This run uses the IHP SG13G2 PDK with a modified .lib file. The gates' delay, capacitance and power values were changed, so the results differ from those of the original IHP SG13G2. The other PDK files (.lef, .gds, wire RC) are unchanged.

$ cat config.mk
export PLATFORM = ihp-sg13g2
export DESIGN_NAME = frame_loader_flat
export DESIGN_NICKNAME = d
export VERILOG_FILES = /design/src/rtl/matrix_pkg.sv /design/src/rtl/frame_loader_if.sv /design/src/rtl/bank_swap.sv /design/src/rtl/frame_loader.sv /design/src/flat_wrapper.sv
export SDC_FILE = /design/constraint.sdc
export NUM_CORES = 1
export LEC_CHECK = 0
export ABC_AREA = 1
export BUFFER_PORTS_ARGS = -buffer_cell sg13g2_buf_4
export CAP_MARGIN = 20
export CORE_MARGIN = 20
export CORE_UTILIZATION = 39
export DETAILED_ROUTE_END_ITERATION = 12
export LIB_FILES = /design/modified/sg13g2_stdcell_typ_1p20V_25C.lib
export PLACE_DENSITY = 0.64
export SLEW_MARGIN = 10
export SYNTH_ARGS = -nofsm -noshare
export SYNTH_HDL_FRONTEND = slang
export SYNTH_SLANG_ARGS = --single-unit
$ cat constraint.sdc
create_clock -name i_clk -period 1.1 [get_ports i_clk]
set_input_delay 0.22 -clock i_clk [delete_from_list [all_inputs] [get_ports i_clk]]
set_output_delay 0.22 -clock i_clk [all_outputs]
set_load 0.01 [all_outputs]
$ cat src/rtl/matrix_pkg.sv
// Shared types and constants for the LED matrix loader/driver pair.
// The bank bit sits directly above the word index in every framebuffer address.
package matrix_pkg;

  localparam int ADDR_W_DEFAULT  = 8;
  localparam int WORDS_PER_CHAIN = 2 ** ADDR_W_DEFAULT;
  localparam int BYTES_PER_FRAME = 4 * WORDS_PER_CHAIN;
  localparam int BANK_BIT        = ADDR_W_DEFAULT;

  typedef enum logic [1:0] {
    RX_LO     = 2'd0,
    RX_HI     = 2'd1,
    WAIT_SWAP = 2'd2
  } state_e;

  // Two chains per frame, one 16-bit word per LED.
  function automatic int words_per_frame(input int addr_w);
    return 2 * (2 ** addr_w);
  endfunction

endpackage

$ cat src/rtl/frame_loader_if.sv
// Host byte stream into the frame loader: valid/ready bytes plus a start-of-frame pulse.
interface frame_loader_if;
  logic [7:0] rx_data;
  logic       rx_valid;
  logic       rx_ready;
  logic       rx_start;

  modport master (output rx_data, output rx_valid, output rx_start, input rx_ready);
  modport slave  (input rx_data, input rx_valid, input rx_start, output rx_ready);
endinterface

$ cat src/rtl/bank_swap.sv
// Displayed-bank ownership: holds a finished frame pending and flips the bank on a
// qualified end-of-frame pulse, or after SWAP_TIMEOUT cycles when that is non-zero.
module bank_swap #(
  parameter int SWAP_TIMEOUT = 0
) (
  input  logic i_clk,
  input  logic i_rst,
  input  logic i_set_pending,
  input  logic i_frame_done,
  output logic o_swap,
  output logic o_rd_bank,
  output logic o_frame_pending
);

  localparam int CNT_W = (SWAP_TIMEOUT > 1) ? $clog2(SWAP_TIMEOUT) : 1;

  logic             rd_bank_q, rd_bank_d;
  logic             pending_q, pending_d;
  logic             armed_q, armed_d;
  logic [CNT_W-1:0] cnt_q, cnt_d;
  logic             timeout;

  if (SWAP_TIMEOUT != 0) begin : g_timeout
    assign timeout = pending_q && (cnt_q == CNT_W'(SWAP_TIMEOUT - 1));
  end else begin : g_no_timeout
    assign timeout = 1'b0;
  end

  // armed_q lags pending by a cycle so a done pulse coincident with the rise is ignored.
  always_comb begin
    o_swap    = pending_q && ((armed_q && i_frame_done) || timeout);
    rd_bank_d = rd_bank_q ^ o_swap;
    pending_d = (pending_q && !o_swap) || i_set_pending;
    armed_d   = pending_q && !o_swap;
    cnt_d     = (pending_q && !o_swap) ? cnt_q + 1'b1 : '0;
  end

  always_ff @(posedge i_clk) begin
    if (i_rst) begin
      rd_bank_q <= 1'b0;
      pending_q <= 1'b0;
      armed_q   <= 1'b0;
      cnt_q     <= '0;
    end else begin
      rd_bank_q <= rd_bank_d;
      pending_q <= pending_d;
      armed_q   <= armed_d;
      cnt_q     <= cnt_d;
    end
  end

  assign o_rd_bank       = rd_bank_q;
  assign o_frame_pending = pending_q;

endmodule

$ cat src/rtl/frame_loader.sv
// Assembles host bytes into 16-bit pixel words and writes them into the hidden bank of
// two double-banked framebuffers; a write strobe follows the second byte by one cycle.
module frame_loader
  import matrix_pkg::*;
#(
  parameter int ADDR_W       = ADDR_W_DEFAULT,
  parameter int SWAP_TIMEOUT = 0
) (
  input  logic              i_clk,
  input  logic              i_rst,
  frame_loader_if.slave     rx,
  input  logic              i_frame_done,
  output logic [ADDR_W:0]   o_waddr_1,
  output logic [15:0]       o_wdata_1,
  output logic              o_we_1,
  output logic [ADDR_W:0]   o_waddr_2,
  output logic [15:0]       o_wdata_2,
  output logic              o_we_2,
  output logic              o_rd_bank,
  output logic              o_frame_pending,
  output logic              o_abort
);

  localparam int              IDX_W    = ADDR_W + 1;
  localparam logic [IDX_W-1:0] LAST_IDX = IDX_W'(words_per_frame(ADDR_W) - 1);

  state_e            state_q, state_d;
  logic [IDX_W-1:0]  idx_q, idx_d;
  logic [7:0]        lo_q, lo_d;
  logic [ADDR_W:0]   waddr_q, waddr_d;
  logic [15:0]       wdata_q, wdata_d;
  logic              we1_q, we1_d;
  logic              we2_q, we2_d;
  logic              abort_q, abort_d;
  logic              hs, set_pending, swap, rd_bank;

  assign rx.rx_ready = !i_rst && (state_q != WAIT_SWAP);
  assign hs          = rx.rx_valid && rx.rx_ready;

  always_comb begin
    state_d     = state_q;
    idx_d       = idx_q;
    lo_d        = lo_q;
    waddr_d     = waddr_q;
    wdata_d     = wdata_q;
    we1_d       = 1'b0;
    we2_d       = 1'b0;
    abort_d     = 1'b0;
    set_pending = 1'b0;
    case (state_q)
      RX_LO, RX_HI: begin
        // A restart mid-frame drops any half word; a byte in the same cycle opens the new frame.
        if (rx.rx_start && (state_q == RX_HI || idx_q != '0)) begin
          abort_d = 1'b1;
          idx_d   = '0;
          state_d = RX_LO;
          if (hs) begin
            lo_d    = rx.rx_data;
            state_d = RX_HI;
          end
        end else if (hs) begin
          if (state_q == RX_LO) begin
            lo_d    = rx.rx_data;
            state_d = RX_HI;
          end else begin
            waddr_d = {~rd_bank, idx_q[ADDR_W-1:0]};
            wdata_d = {rx.rx_data, lo_q};
            we1_d   = ~idx_q[ADDR_W];
            we2_d   = idx_q[ADDR_W];
            if (idx_q == LAST_IDX) begin
              state_d     = WAIT_SWAP;
              set_pending = 1'b1;
            end else begin
              idx_d   = idx_q + 1'b1;
              state_d = RX_LO;
            end
          end
        end
      end
      WAIT_SWAP: begin
        if (swap) begin
          state_d = RX_LO;
          idx_d   = '0;
        end
      end
      default: state_d = RX_LO;
    endcase
  end

  always_ff @(posedge i_clk) begin
    if (i_rst) begin
      state_q <= RX_LO;
      idx_q   <= '0;
      lo_q    <= '0;
      waddr_q <= '0;
      wdata_q <= '0;
      we1_q   <= 1'b0;
      we2_q   <= 1'b0;
      abort_q <= 1'b0;
    end else begin
      state_q <= state_d;
      idx_q   <= idx_d;
      lo_q    <= lo_d;
      waddr_q <= waddr_d;
      wdata_q <= wdata_d;
      we1_q   <= we1_d;
      we2_q   <= we2_d;
      abort_q <= abort_d;
    end
  end

  bank_swap #(
    .SWAP_TIMEOUT(SWAP_TIMEOUT)
  ) u_bank_swap (
    .i_clk          (i_clk),
    .i_rst          (i_rst),
    .i_set_pending  (set_pending),
    .i_frame_done   (i_frame_done),
    .o_swap         (swap),
    .o_rd_bank      (rd_bank),
    .o_frame_pending(o_frame_pending)
  );

  assign o_waddr_1 = waddr_q;
  assign o_wdata_1 = wdata_q;
  assign o_we_1    = we1_q;
  assign o_waddr_2 = waddr_q;
  assign o_wdata_2 = wdata_q;
  assign o_we_2    = we2_q;
  assign o_rd_bank = rd_bank;
  assign o_abort   = abort_q;

endmodule
$ cat src/flat_wrapper.sv
// flat-port wrapper written by rule: the top's interface ports become plain ports
module frame_loader_flat import matrix_pkg::*;
#(
  parameter int ADDR_W       = ADDR_W_DEFAULT,
  parameter int SWAP_TIMEOUT = 0
)
  (i_clk, i_rst, i_frame_done, o_waddr_1, o_wdata_1, o_we_1, o_waddr_2, o_wdata_2, o_we_2, o_rd_bank, o_frame_pending, o_abort, rx_rx_data, rx_rx_valid, rx_rx_start, rx_rx_ready);
  frame_loader_if rx_i ();
  input  logic i_clk;
  input  logic i_rst;
  input  logic i_frame_done;
  output logic [ADDR_W:0] o_waddr_1;
  output logic [15:0] o_wdata_1;
  output logic o_we_1;
  output logic [ADDR_W:0] o_waddr_2;
  output logic [15:0] o_wdata_2;
  output logic o_we_2;
  output logic o_rd_bank;
  output logic o_frame_pending;
  output logic o_abort;
  input wire logic [$bits(rx_i.rx_data)-1:0] rx_rx_data;
  input wire logic [$bits(rx_i.rx_valid)-1:0] rx_rx_valid;
  input wire logic [$bits(rx_i.rx_start)-1:0] rx_rx_start;
  output wire logic [$bits(rx_i.rx_ready)-1:0] rx_rx_ready;
  assign rx_i.rx_data = rx_rx_data;
  assign rx_i.rx_valid = rx_rx_valid;
  assign rx_i.rx_start = rx_rx_start;
  assign rx_rx_ready = rx_i.rx_ready;
  frame_loader #(.ADDR_W(ADDR_W), .SWAP_TIMEOUT(SWAP_TIMEOUT)) u_core (.i_clk(i_clk), .i_rst(i_rst), .rx(rx_i), .i_frame_done(i_frame_done), .o_waddr_1(o_waddr_1), .o_wdata_1(o_wdata_1), .o_we_1(o_we_1), .o_waddr_2(o_waddr_2), .o_wdata_2(o_wdata_2), .o_we_2(o_we_2), .o_rd_bank(o_rd_bank), .o_frame_pending(o_frame_pending), .o_abort(o_abort));
endmodule
$ cat ihp-sg13g2_excerpts/config.mk
# From ihp-sg13g2/config.mk (excerpt)
# The design's config.mk overrides what is set with ?=.
export DONT_USE_CELLS += \
sg13g2_lgcp_1 \
sg13g2_sighold \
sg13g2_slgcp_1 \
sg13g2_dfrbp_2
export IO_PLACER_V ?= Metal2
export IO_PLACER_H ?= Metal3
export MIN_ROUTING_LAYER    ?= Metal2
export MAX_ROUTING_LAYER    ?= Metal5
$ cat ihp-sg13g2_excerpts/tech.lef
# From ihp-sg13g2/lef/sg13g2_tech.lef (excerpt)
LAYER Metal1
  TYPE ROUTING ;
  DIRECTION HORIZONTAL ;
  PITCH 0.42 ;
  WIDTH 0.16 ;
END Metal1
LAYER Metal2
  TYPE ROUTING ;
  DIRECTION VERTICAL ;
  PITCH 0.48 ;
  WIDTH 0.20 ;
END Metal2
LAYER Metal3
  TYPE ROUTING ;
  DIRECTION HORIZONTAL ;
  PITCH 0.42 ;
  WIDTH 0.20 ;
END Metal3
LAYER Metal4
  TYPE ROUTING ;
  DIRECTION VERTICAL ;
  PITCH 0.48 ;
  WIDTH 0.20 ;
END Metal4
LAYER Metal5
  TYPE ROUTING ;
  DIRECTION HORIZONTAL ;
  PITCH 0.42 ;
  WIDTH 0.20 ;
END Metal5
# From ihp-sg13g2/lef/sg13g2_stdcell.lef (excerpt)
SITE CoreSite
  CLASS CORE ;
  SIZE 0.48 BY 3.78 ;
END CoreSite
$ cat ihp-sg13g2_excerpts/setRC.tcl
# From ihp-sg13g2/setRC.tcl (excerpt)
# Resistance in kohm and capacitance in pF, per um of wire. Final timing uses extracted values instead.
set_layer_rc -layer Metal2 -resistance 2.53519E-03 -capacitance 1.69121E-04
set_layer_rc -layer Metal3 -resistance 1.54329E-03 -capacitance 1.82832E-04
set_layer_rc -layer Metal4 -resistance 6.31424E-04 -capacitance 1.66454E-04
set_layer_rc -layer Metal5 -resistance 6.84051E-04 -capacitance 8.57431E-05
set_wire_rc -signal -resistance 2.07259E-03 -capacitance 1.73072E-04
set_wire_rc -clock -resistance 2.48603E-03 -capacitance 1.44812E-04
$ cat ihp-sg13g2_excerpts/modified/cells.lib
/* modified .lib: these are not the original PDK's values */
/* An excerpt, not the whole library; the values are the modified ones that the flow read. It holds,
   for a selection of cell families, the type with the most total area after synthesis of the first
   run. It also covers part of the worst setup path after synthesis of the first run. Some of that
   path's arcs have their delay table, with only the index points near the path's slews and loads.
   Further tables are examples, with their first few index points only. Everything else is left out.
   */
/* /design/modified/sg13g2_stdcell_typ_1p20V_25C.lib (modified) */
library (sg13g2_stdcell_typ_1p20V_25C) {
  delay_model : table_lookup;
  capacitive_load_unit (1,pf);
  leakage_power_unit : "1pW";
  time_unit : "1ns";
  voltage_unit : "1V";
  input_threshold_pct_fall : 50;
  input_threshold_pct_rise : 50;
  nom_voltage : 1.2;
  output_threshold_pct_fall : 50;
  output_threshold_pct_rise : 50;
  slew_lower_threshold_pct_fall : 20;
  slew_lower_threshold_pct_rise : 20;
  slew_upper_threshold_pct_fall : 80;
  slew_upper_threshold_pct_rise : 80;
  power_lut_template (POWER_7x7ds1) {
    variable_1 : input_transition_time;
    variable_2 : total_output_net_capacitance;
  }
  lu_table_template (TIMING_DELAY_7x7ds1) {
    variable_1 : input_net_transition;
    variable_2 : total_output_net_capacitance;
  }
  power_lut_template (passive_POWER_7x1ds1) {
    variable_1 : input_transition_time;
  }
  cell (sg13g2_a21oi_1) {
    area : 9.072;
    cell_leakage_power : 149.965;
    pin (Y) {
      direction : "output";
      function : "!((A1*A2)+B1)";
      timing () {
        related_pin : "A1";
        timing_sense : negative_unate;
        timing_type : combinational;
        cell_rise (TIMING_DELAY_7x7ds1) {
          index_1 ("0.0186, 0.0966");
          index_2 ("0.001, 0.0234");
          values ( \
            "0.0478484, 0.182277", \
            "0.0741008, 0.215385" \
          );
        }
      }
      internal_power () {
        related_pin : "B1";
        rise_power (POWER_7x7ds1) {
          index_1 ("0.0186, 0.0966, 0.174");
          index_2 ("0.001, 0.0234");
          values ( \
            "0.00216068, 0.00259179", \
            "0.00210341, 0.00235201", \
            "0.00225179, 0.00227825" \
          );
        }
      }
    }
    pin (A1) {
      direction : "input";
      capacitance : 0.00204947;
      rise_capacitance : 0.00203043;
      fall_capacitance : 0.00206851;
    }
    pin (A2) {
      direction : "input";
      capacitance : 0.00207365;
      rise_capacitance : 0.00210516;
      fall_capacitance : 0.00204215;
    }
    pin (B1) {
      direction : "input";
      capacitance : 0.00195724;
      rise_capacitance : 0.00200518;
      fall_capacitance : 0.0019093;
    }
  }
  cell (sg13g2_and2_1) {
    area : 9.072;
    cell_leakage_power : 216.048;
    pin (X) {
      direction : "output";
      function : "(A*B)";
      timing () {
        related_pin : "A";
        timing_sense : positive_unate;
        timing_type : combinational;
        cell_rise (TIMING_DELAY_7x7ds1) {
          index_1 ("0.0186, 0.0966");
          index_2 ("0.001, 0.0234, 0.039");
          values ( \
            "0.0450823, 0.0918558, 0.121574", \
            "0.0669713, 0.114407, 0.144073" \
          );
        }
      }
    }
    pin (A) {
      direction : "input";
      capacitance : 0.00188149;
      rise_capacitance : 0.00188283;
      fall_capacitance : 0.00188015;
    }
    pin (B) {
      direction : "input";
      capacitance : 0.00187673;
      rise_capacitance : 0.00191623;
      fall_capacitance : 0.00183723;
    }
  }
  cell (sg13g2_buf_1) {
    area : 7.2576;
    cell_leakage_power : 93.7694;
    pin (X) {
      direction : "output";
      function : "A";
    }
    pin (A) {
      direction : "input";
      capacitance : 0.00158437;
      rise_capacitance : 0.00160491;
      fall_capacitance : 0.00156383;
    }
  }
  cell (sg13g2_buf_8) {
    area : 23.5872;
    pin (X) {
      direction : "output";
      function : "A";
      timing () {
        related_pin : "A";
        timing_sense : positive_unate;
        timing_type : combinational;
        cell_fall (TIMING_DELAY_7x7ds1) {
          index_1 ("0.0186, 0.0966");
          index_2 ("0.001, 0.1872");
          values ( \
            "0.0403461, 0.0822938", \
            "0.0641267, 0.106849" \
          );
        }
      }
    }
    pin (A) {
      direction : "input";
      capacitance : 0.00599605;
      rise_capacitance : 0.0060962;
      fall_capacitance : 0.0058959;
    }
  }
  cell (sg13g2_dfrbpq_1) {
    area : 48.9888;
    cell_leakage_power : 592.199;
    pin (Q) {
      direction : "output";
      function : "IQ";
      timing () {
        related_pin : "CLK";
        timing_sense : non_unate;
        timing_type : rising_edge;
        cell_rise (TIMING_DELAY_7x7ds1) {
          index_1 ("0.0186, 0.0966");
          index_2 ("0.001, 0.0234");
          values ( \
            "0.0890978, 0.126287", \
            "0.110513, 0.14803" \
          );
        }
      }
    }
    pin (CLK) {
      direction : "input";
      capacitance : 0.00216035;
      rise_capacitance : 0.00231609;
      fall_capacitance : 0.00197865;
      internal_power () {
        rise_power (passive_POWER_7x1ds1) {
          index_1 ("0.0186, 0.0966");
          values ( \
            "0.00839557, 0.00810198" \
          );
        }
      }
    }
    pin (D) {
      direction : "input";
      capacitance : 0.0011073;
      rise_capacitance : 0.00109943;
      fall_capacitance : 0.00111518;
    }
    pin (RESET_B) {
      direction : "input";
      capacitance : 0.00396759;
      rise_capacitance : 0.00397534;
      fall_capacitance : 0.00396114;
    }
    ff (IQ,IQN) {
      clear : "RESET_B'";
      clocked_on : "CLK";
      next_state : "D";
    }
  }
  cell (sg13g2_inv_1) {
    area : 5.4432;
    cell_leakage_power : 63.0032;
    pin (Y) {
      direction : "output";
      function : "!(A)";
    }
    pin (A) {
      direction : "input";
      capacitance : 0.00229396;
      rise_capacitance : 0.00233536;
      fall_capacitance : 0.00225257;
    }
  }
  cell (sg13g2_inv_2) {
    area : 7.2576;
    pin (Y) {
      direction : "output";
      function : "!(A)";
      timing () {
        related_pin : "A";
        timing_sense : negative_unate;
        timing_type : combinational;
        cell_rise (TIMING_DELAY_7x7ds1) {
          index_1 ("0.0186, 0.0966, 0.174");
          index_2 ("0.001, 0.0468");
          values ( \
            "0.0159148, 0.0750289", \
            "0.0299605, 0.112777", \
            "0.0367806, 0.142493" \
          );
        }
      }
    }
    pin (A) {
      direction : "input";
      capacitance : 0.0045399;
      rise_capacitance : 0.00462112;
      fall_capacitance : 0.00445868;
    }
  }
  cell (sg13g2_nand2_1) {
    area : 7.2576;
    cell_leakage_power : 58.4968;
    pin (Y) {
      direction : "output";
      function : "!(A*B)";
      timing () {
        related_pin : "A";
        timing_sense : negative_unate;
        timing_type : combinational;
        cell_fall (TIMING_DELAY_7x7ds1) {
          index_1 ("0.0186, 0.0966");
          index_2 ("0.001, 0.0234");
          values ( \
            "0.0192956, 0.0794509", \
            "0.033876, 0.105983" \
          );
        }
      }
    }
    pin (A) {
      direction : "input";
      capacitance : 0.00210673;
      rise_capacitance : 0.00213718;
      fall_capacitance : 0.00207628;
    }
    pin (B) {
      direction : "input";
      capacitance : 0.00217403;
      rise_capacitance : 0.0022601;
      fall_capacitance : 0.00208795;
    }
  }
  cell (sg13g2_nand2_2) {
    area : 10.8864;
    pin (Y) {
      direction : "output";
      function : "!(A*B)";
      timing () {
        related_pin : "A";
        timing_sense : negative_unate;
        timing_type : combinational;
        cell_fall (TIMING_DELAY_7x7ds1) {
          index_1 ("0.0186, 0.0966");
          index_2 ("0.001, 0.0468, 0.078");
          values ( \
            "0.0177658, 0.0822317, 0.12479", \
            "0.0311451, 0.108726, 0.151802" \
          );
        }
      }
    }
    pin (A) {
      direction : "input";
      capacitance : 0.00408188;
      rise_capacitance : 0.00414948;
      fall_capacitance : 0.00401429;
    }
    pin (B) {
      direction : "input";
      capacitance : 0.00417058;
      rise_capacitance : 0.00434519;
      fall_capacitance : 0.00399598;
    }
  }
  cell (sg13g2_nand2b_1) {
    area : 9.072;
    pin (Y) {
      direction : "output";
      function : "!(!A_N*B)";
      timing () {
        related_pin : "B";
        timing_sense : negative_unate;
        timing_type : combinational;
        cell_rise (TIMING_DELAY_7x7ds1) {
          index_1 ("0.0186, 0.0966");
          index_2 ("0.001, 0.0234");
          values ( \
            "0.0167403, 0.0579118", \
            "0.0334971, 0.0856499" \
          );
        }
      }
    }
    pin (A_N) {
      direction : "input";
      capacitance : 0.00163679;
      rise_capacitance : 0.00165863;
      fall_capacitance : 0.00161495;
    }
    pin (B) {
      direction : "input";
      capacitance : 0.00220852;
      rise_capacitance : 0.00229491;
      fall_capacitance : 0.00212214;
    }
  }
  cell (sg13g2_nor2_1) {
    area : 7.2576;
    cell_leakage_power : 74.6312;
    pin (Y) {
      direction : "output";
      function : "!(A+B)";
    }
    pin (A) {
      direction : "input";
      capacitance : 0.00258458;
      rise_capacitance : 0.00256035;
      fall_capacitance : 0.0026088;
    }
    pin (B) {
      direction : "input";
      capacitance : 0.0024812;
      rise_capacitance : 0.00254385;
      fall_capacitance : 0.00241854;
    }
  }
  cell (sg13g2_nor2b_1) {
    area : 9.072;
    pin (Y) {
      direction : "output";
      function : "!(A+!B_N)";
      timing () {
        related_pin : "B_N";
        timing_sense : positive_unate;
        timing_type : combinational;
        cell_rise (TIMING_DELAY_7x7ds1) {
          index_1 ("0.0186, 0.0966");
          index_2 ("0.001, 0.0234");
          values ( \
            "0.0539179, 0.152399", \
            "0.0790717, 0.177739" \
          );
        }
      }
    }
    pin (A) {
      direction : "input";
      capacitance : 0.00248496;
      rise_capacitance : 0.00254777;
      fall_capacitance : 0.00242214;
    }
    pin (B_N) {
      direction : "input";
      capacitance : 0.00192604;
      rise_capacitance : 0.00195171;
      fall_capacitance : 0.00190038;
    }
  }
  cell (sg13g2_nor2b_2) {
    area : 12.7008;
    pin (Y) {
      direction : "output";
      function : "!(A+!B_N)";
      timing () {
        related_pin : "A";
        timing_sense : negative_unate;
        timing_type : combinational;
        cell_rise (TIMING_DELAY_7x7ds1) {
          index_1 ("0.0186, 0.0966");
          index_2 ("0.001, 0.0468, 0.078");
          values ( \
            "0.0230414, 0.125189, 0.192819", \
            "0.038479, 0.151682, 0.219418" \
          );
        }
      }
    }
    pin (A) {
      direction : "input";
      capacitance : 0.0048209;
      rise_capacitance : 0.00495378;
      fall_capacitance : 0.00468803;
    }
    pin (B_N) {
      direction : "input";
      capacitance : 0.0022784;
      rise_capacitance : 0.00231627;
      fall_capacitance : 0.00224053;
    }
  }
  cell (sg13g2_o21ai_1) {
    area : 9.072;
    cell_leakage_power : 121.574;
    pin (Y) {
      direction : "output";
      function : "!((A1+A2)*B1)";
      timing () {
        related_pin : "A1";
        timing_sense : negative_unate;
        timing_type : combinational;
        cell_rise (TIMING_DELAY_7x7ds1) {
          index_1 ("0.0186, 0.0966");
          index_2 ("0.001, 0.0234");
          values ( \
            "0.0554784, 0.18561", \
            "0.0791391, 0.212507" \
          );
        }
      }
      internal_power () {
        related_pin : "B1";
        rise_power (POWER_7x7ds1) {
          index_1 ("0.0186, 0.0966");
          index_2 ("0.001, 0.0234, 0.039");
          values ( \
            "0.00217494, 0.00283448, 0.00282469", \
            "0.00197797, 0.00253137, 0.00258141" \
          );
        }
      }
    }
    pin (A1) {
      direction : "input";
      capacitance : 0.00266352;
      rise_capacitance : 0.0027367;
      fall_capacitance : 0.00259035;
    }
    pin (A2) {
      direction : "input";
      capacitance : 0.00263907;
      rise_capacitance : 0.00278676;
      fall_capacitance : 0.00249139;
    }
    pin (B1) {
      direction : "input";
      capacitance : 0.00253561;
      rise_capacitance : 0.0026067;
      fall_capacitance : 0.00246452;
    }
  }
  cell (sg13g2_tiehi) {
    area : 7.2576;
    cell_leakage_power : 83.6152;
    pin (L_HI) {
      direction : "output";
      function : "1";
    }
  }
  cell (sg13g2_xnor2_1) {
    area : 14.5152;
    cell_leakage_power : 214.244;
    pin (Y) {
      direction : "output";
      function : "!(A^B)";
      timing () {
        related_pin : "A";
        timing_sense : non_unate;
        timing_type : combinational;
        cell_rise (TIMING_DELAY_7x7ds1) {
          index_1 ("0.0186, 0.0966, 0.174");
          index_2 ("0.001, 0.0234, 0.039");
          values ( \
            "0.0456927, 0.156589, 0.232131", \
            "0.0688278, 0.18361, 0.259458", \
            "0.0831996, 0.206948, 0.283452" \
          );
        }
      }
    }
    pin (A) {
      direction : "input";
      capacitance : 0.00550935;
      rise_capacitance : 0.00554188;
      fall_capacitance : 0.00547683;
    }
    pin (B) {
      direction : "input";
      capacitance : 0.00498654;
      rise_capacitance : 0.00500742;
      fall_capacitance : 0.00496567;
    }
  }
}
Results with the modified .lib:
Cells and area after synthesis of the first run, for the excerpt's cell types.
Instances and area: dfrbpq_1 (number 50, area of all instances 2449.4 um2); o21ai_1 (number 38, area of all instances 344.7 um2); a21oi_1 (number 35, area of all instances 317.5 um2); nand2_1 (number 36, area of all instances 261.3 um2); buf_1 (number 29, area of all instances 210.5 um2); inv_1 (number 37, area of all instances 201.4 um2); nand2_2 (number 10, area of all instances 108.9 um2); nor2_1 (number 15, area of all instances 108.9 um2); buf_8 (number 4, area of all instances 94.3 um2); nor2b_1 (number 6, area of all instances 54.4 um2); inv_2 (number 4, area of all instances 29.0 um2); nor2b_2 (number 2, area of all instances 25.4 um2); nand2b_1 (number 2, area of all instances 18.1 um2); xnor2_1 (number 1, area of all instances 14.5 um2); and2_1 (number 1, area of all instances 9.1 um2); tiehi (number 1, area of all instances 7.3 um2); types not in the excerpt (8) (number 29, area of all instances 286.7 um2); all cells (number 300, area of all instances 4541.4 um2).

Cell delays on the worst setup path before layout of the first run. Ideal clock, no wire load.

Path kind: input -> register. Input arrival: 0.2200 ns.

Arcs: inv_1 (arc A->Y, transitions fall->rise, input slew 0.0000 ns, load capacitance 0.0084 pF, cell delay 0.0314 ns, output arrival 0.2514 ns); nand2_1 (arc B->Y, transitions rise->fall, input slew 0.0340 ns, load capacitance 0.0045 pF, cell delay 0.0350 ns, output arrival 0.2864 ns); inv_2 (arc A->Y, transitions fall->rise, input slew 0.0249 ns, load capacitance 0.0142 pF, cell delay 0.0346 ns, output arrival 0.3210 ns); nand2_2 (arc A->Y, transitions rise->fall, input slew 0.0329 ns, load capacitance 0.0090 pF, cell delay 0.0319 ns, output arrival 0.3528 ns); nand3_1 (arc C->Y, transitions fall->rise, input slew 0.0265 ns, load capacitance 0.0069 pF, cell delay 0.0332 ns, output arrival 0.3860 ns); nand2_1 (arc A->Y, transitions rise->fall, input slew 0.0315 ns, load capacitance 0.0047 pF, cell delay 0.0319 ns, output arrival 0.4180 ns); nor2b_2 (arc A->Y, transitions fall->rise, input slew 0.0264 ns, load capacitance 0.0190 pF, cell delay 0.0653 ns, output arrival 0.4832 ns); nand2_2 (arc A->Y, transitions rise->fall, input slew 0.0721 ns, load capacitance 0.0080 pF, cell delay 0.0381 ns, output arrival 0.5214 ns); buf_8 (arc A->X, transitions fall->fall, input slew 0.0291 ns, load capacitance 0.0257 pF, cell delay 0.0491 ns, output arrival 0.5705 ns); nand2b_1 (arc B->Y, transitions fall->rise, input slew 0.0163 ns, load capacitance 0.0020 pF, cell delay 0.0180 ns, output arrival 0.5885 ns); nor2b_1 (arc B_N->Y, transitions rise->rise, input slew 0.0140 ns, load capacitance 0.0011 pF, cell delay 0.0529 ns, output arrival 0.6414 ns).

Arrival: 0.6414 ns. Required time: 1.0338 ns. Path slack: 0.3925 ns.

Results with the modified .lib:
==> impl_results.md, run 1 <==
* Metal2 WL at 4.72 mm
* Hold_ws at 0.170 ns
* Clock transition at the registers of the reported paths at 0.03 ns
* Top FF cell, synth: dfrbpq_1
* H-tree levels at 3
* Clock root cell: buf_4
* Fillcell total at 638
* Yosys warnings at 1
* Initial antenna violation count at 0
* Largest family of logic cells by synthesized area: simple AND/OR/NAND/NOR gates
* Post-layout minimum cycle time at a little over 0.8 ns
* Largest net degree at the start of global routing at 9
* Crit-path most repeated cell: nand2_2
* Hold_sp: u_core.u_bank_swap.o_frame_pending$_SDFF_PP0_
* Full die area at ~22,000 um2
* CP cell instances: nand2_2 -> nor2b_2 -> nand4_1 -> nor2b_1 -> nand3_1 -> nand2_1 -> nand2_2 -> nand2_2 -> buf_1 -> nand2_2 -> nand2_2 -> nand2_2 -> inv_2
* Clk_skew at 0.00616 ns
* Area Growth Syn to Fin at 29.0%
* Synth Area per Inst at 15.1 um2
* Max VDD drop at 6.48 mV
* Cell Area, Placed at 5700 um2
* Max-cap violations at 0
* Rel. slew slack at 95.2%
* Die Wd at 148 um
* DP Wirelength at 7.09 mm
* CTS tree: built
* Xor-xnor portion of the synthesized cell area at less than 1%
* RePlAce Congestion at around 0.51
* Uppermost layer routed: Metal4
* Vias at ~2,000
* Max-fanout violation count at 0
* Share of layout cells above drive strength 1 at between 20% and 30%
* Cell family with most CP delay: simple AND/OR/NAND/NOR gates
* Metal4 Wirelength at 36 um
* Post-CTS Setup Inserts at 0
* Worst skew pair latency at 0.13 ns
* Critical path fanouts, max at 8
* Routed WL at 8.64 mm
* Pre-antenna DRT Iters at 4
* Rows at 27
* RSZ-0062 raised after global routing: no
* Post-synthesis simple-gate area fraction at roughly 18%
* Fin util at a little over half
* ANT nets after route at 0
* Worst path max stage delay at 0.12 ns
* Vias per cell at 4.86
* Post-synthesis compound-gate area fraction at between 10% and 20%
* CTS Buffer Depth at 2
* Hold crit path type: reg2reg
* Inserted Clock Buffers at 9
* Initial Util at 41.4%
* Placeable Area at between 10,000 and 15,000 um2
* Fmax at 1.23 GHz
* Die Ht at 148 um
* Most frequent cells in the layout: buf_4 (77), dfrbpq_1 (50), tiehi (50), inv_1 (43), o21ai_1 (38)
* R2R Path Start: u_core.idx_q[1]$_SDFFE_PP0P_
* CP max stage cell: dfrbpq_1
* Syn Std Cell Area at 4540 um2
* Crit end category: register
* Worst Path Required at 1.17 ns
* Setup TNS Final at 0 ns
* Post-CTS Hold Fix Bufs at 0
* Post-synthesis sequential area ratio at 53.9%
* IO Count at ~70
* Vias in the first global route at 2,152
* Critical path origin: u_core.idx_q[1]$_SDFFE_PP0P_
* I/O Buffers at slightly below 70
* Run status: complete, no violations
* # setup viols final at 0
* Synth unique cells at 24
* Multiplexer share of the synthesized area at 0%
* Flops & latches, synth at 50
* Leakage power at 0.472 uW
* CP bufs+invs at 2
* Least-Margin Pin Slew at 0.121 ns
* Antenna diode count at 0
* DRC violations left at 0
* Clk sinks at 50
* Fin crit share at 73.6%
* Post-route cell area at just under 6000 um2
* Crit Path Class: reg2reg
* Post-cts sizing count at 0
* Slew Viols, Final at 0
* Critical path arrival at 0.88 ns
* Wire per inst at slightly above 20 um
* Gr ovfl total at 0
* CP Launch Type: register
* Iteration-0 DRC Markers at between 90 and 100
* Global-route usage over all layers at ~5.6%
* Commonest non-fill, non-tap cell in the layout: buf_4
* Pwr/cell area at 554 nW/um2
* Hold Vio Cnt, Final at 0
* Nets at 425
* Tap Cells at 0
* WL Metal3 at 3.88 mm
* Mapped Cells at 300
* First-pass GRT wire length at 13.5 mm
==> synth_stat cells, types with 4 or more instances <==
master	n	share of area, %
nand3_1	16	3.2
buf_2	4	0.80
dfrbpq_1	50	54
nand2_2	10	2.4
nor2b_1	6	1.2
nand2_1	36	5.8
a21oi_1	35	7.0
buf_1	29	4.6
buf_8	4	2.1
o21ai_1	38	7.6
inv_2	4	0.64
inv_1	37	4.4
nor2_1	15	2.4
==> logic make-up (layout without fill, tap and decap cells) <==
family / after synthesis / count (layout)
compound gates: 73 / 73
xor+xnor: 1 / 1
buf+inv: 80 / 147
flops: 50 / 50
other cells: 1 / 50
simple gates: 95 / 95
==> state kept, by name, summed over array words and instances, names as in the netlist, 2 cells and up <==
| signal | cells |
|---|---|
| u_core.state_q | 2 |
| u_core.o_wdata_1 | 16 |
| u_core.lo_q | 8 |
| u_core.o_waddr_1 | 9 |
| u_core.idx_q | 9 |
==> worst register-to-register path, delay by kind of cell (launching register included) <==
family,cells,stage delay [ns]
buffers and inverters,2,0.10
DFF,1,0.12
and+or+nand+nor,11,0.54
==> layer usage <==
metal,up-vias,GRT usage [%]
Metal5,-,0
Metal4,0,0
Metal3,8,8.71
Metal2,864,14.3
Metal1,1148,-
==> report_power, final <==
group	switching (uW)	internal, uW	total [uW]
Combinational	236	241	478
Sequential	33.4	1960	1990
Clock	345	433	778
Total	614	2630	3250
==> area by class of cell <==
cell class,count,area [um2],share of cell area [%]
clock buffers,9,131,2.23
clock inverters,6,32.7,0.557
inverters,43,259,4.43
multi-input cells,169,1480,25.3
flip-flops and latches,50,2450,41.8
tie cells,50,363,6.19
repair buffers,89,1140,19.4
==> final timing paths <==
check | to | slack, ns | depth (start not counted)
max | u_core.idx_q[7]$_SDFFE_PP0P_ | 0.29 | 13
min | u_core.u_bank_swap.armed_q$_SDFF_PP0_ | 0.17 | 2
max reg2reg | u_core.idx_q[7]$_SDFFE_PP0P_ | 0.29 | 13
min reg2reg | u_core.u_bank_swap.armed_q$_SDFF_PP0_ | 0.17 | 2
==> stage by stage <==
stage	std cells	worst slack, ns	power [uW]
after detailed placement	401	0.196	2480
after global placement	401	0.231	2480
after CTS	416	0.273	3280
after floorplan	349	0.392	2340
after global routing	416	0.164	3410
final	416	0.290	3250
Power figures use the tool's default switching activity.
==> run 2: changes to the inputs <==
==> constraint.sdc (replaced) <==
create_clock -name i_clk -period 0.8 [get_ports i_clk]
set_input_delay 0.16 -clock i_clk [delete_from_list [all_inputs] [get_ports i_clk]]
set_output_delay 0.16 -clock i_clk [all_outputs]
set_load 0.01 [all_outputs]
Results with the modified .lib:
==> run 2 against run 1 <==
  * Cell area grew 1.4%
  * Die area unchanged
  * Worst setup slack got worse by 0.20 ns
  * Critical path type unchanged
  * Count of clock-buffer cells in the layout unchanged
  * Flip-flop and latch count unchanged
  * Power increased by 39%
  * Combinational power grew 43%
  * Global-route usage increased by 0.060 points
==> impl_results.md, run 2 (synthesis gave the netlist of run 1 again) <==
* Run status: complete, no violations
* Share of layout cells above drive strength 1 at roughly a quarter
* Post-CTS Setup Inserts at 0
* FF-to-FF path depth at 12
* Clk sinks at 50
* Critical path arrival at 0.77 ns
* Tap Cells at 0
* Largest net degree at the start of global routing at 9
* DP Wirelength at 7.21 mm
* Clock root cell: buf_4
* Wire per inst at 20.5 um
* Rows at 27
* Least-Margin Pin Slew at 0.105 ns
* Full die area at 21,900 um2
* RSZ-0062 raised after global routing: no
* Dpl cells at just over 400
* Vias in the first global route at 2,093
* Max reg flops at 16
* Iteration-0 DRC Markers at 73
* Setup TNS Final at 0 ns
* ANT nets after route at 0
* CTS Buffer Depth at 2
* CTS tree: built
* Hold Path Cell Cnt at 2
* Worst Path Required at 0.86 ns
* Initial antenna violation count at 0
* Crit end category: register
* Antenna diode count at 0
* Die Wd at 148 um
* Flop-to-flop setup slack at approximately 0.094 ns
* Fmax at 1.42 GHz
* Slew Viols, Final at 0
* Non-Filler Instances at about 430
* First-pass GRT wire length at 13.5 mm
* Routed WL at 8.71 mm
* Vias at 2,047
* DRC violations left at 0
* Clock transition at the registers of the reported paths at 0.03 ns
* Critical path fanouts, max at 8
* Pwr/cell area at 758 nW/um2
* Post-layout minimum cycle time at 0.706 ns
* Area Growth Syn to Fin at 30.8%
* Max-cap violations at 0
* Inserted Clock Buffers at 9
* Hold_ws at approximately 0.11 ns
* Leakage power at roughly 0.46 uW
* Hold Vio Cnt, Final at 0
* Hold crit path type: in2reg
* # setup viols final at 0
* Crit Path Class: reg2reg
* I/O Buffers at 68
* Initial Util at 41.4%
* Pre-antenna DRT Iters at 4
* Die Ht at around 150 um
* Fin crit share at 88.2%
* Most frequent cells in the layout: buf_4 (77), dfrbpq_1 (50), tiehi (50), inv_1 (43), o21ai_1 (38)
* Post-CTS Hold Fix Bufs at 0
* Commonest non-fill, non-tap cell in the layout: buf_4
* Rel. slew slack at 95.8%
* Global-route usage over all layers at under 10%
* Max-fanout violation count at 0
* IO Count at 69
* Clk_skew at 0.00524 ns
* Nets at 434
* H-tree levels at 3
* Max VDD drop at 13.4 mV
* Placeable Area at 11,000 um2
* CP Launch Type: register
* Worst skew pair latency at 0.13 ns
* Gr ovfl total at 0
* RePlAce Congestion at roughly 0.51
* Vias per cell at 4.82
[run 2: changes by cell type in the layout (fill, tap and decap cells not counted), sizes merged]
| cell | previous run | this run |
|---|---|---|
| buf | 98 | 107 |
[run 2: power breakdown]
group / switching, uW / internal, uW
sequential: 46.6 / 2690
clock: 479 / 595
combinational: 327 / 358
[run 2: final cells by class]
cell class / count / area (um2)
fill: 656 / 5030
inverter: 43 / 263
clock buffer: 9 / 131
clock inverter: 6 / 32.7
tie: 50 / 363
multi-input combinational: 169 / 1490
timing repair buffer: 98 / 1210
sequential: 50 / 2450
[run 2: path summary, 6_finish.rpt]
check / start / to
hold / removal: i_rst / u_core.o_abort$_SDFF_PP0_
setup reg to reg: u_core.state_q[1]$_SDFFE_PP0P_ / u_core.o_wdata_1[5]$_SDFFE_PP0P_
setup / recovery: u_core.state_q[1]$_SDFFE_PP0P_ / u_core.o_wdata_1[5]$_SDFFE_PP0P_
hold reg to reg: u_core.u_bank_swap.o_frame_pending$_SDFF_PP0_ / u_core.u_bank_swap.armed_q$_SDFF_PP0_
[run 2: routing by layer]
layer / part of all wire (%) / routed length (um) / global-route usage, %
Metal5: 0.080 / 7 / 0
Metal4: 0.82 / 71 / 0
Metal3: 44 / 3840 / 8.76
Metal2: 55 / 4790 / 14.6
[run 2: worst max-delay path: stages, from the launching register on]
cell and delay [ns]:
dfrbpq_1 0.12, inv_8 0.03, nor2_2 0.02, inv_1 0.03
nand2_1 0.03, inv_2 0.03, nand2_2 0.03, inv_1 0.03
nand2_1 0.06, buf_2 0.07, buf_2 0.06, o21ai_1 0.08
a21oi_1 0.04
[run 2: through the flow]
step | power, uW | util (%) | instance area (um2) | worst slack (ns)
after global placement | 3440 | 52.5 | 5760 | 0.0672
after global routing | 4740 | 54.2 | 5940 | 0.00545
after floorplan | 3220 | - | 4900 | 0.152
final | 4500 | 54.2 | 5940 | 0.0943
after CTS | 4540 | 54.0 | 5930 | 0.0503
after detailed placement | 3440 | 52.5 | 5760 | 0.0194
[run 2: what timing repair did]
item                                   in CTS  in global routing
endpoints found under the hold margin       0                  0
resized for setup                           0                  6
setup endpoints to repair                   0                 10
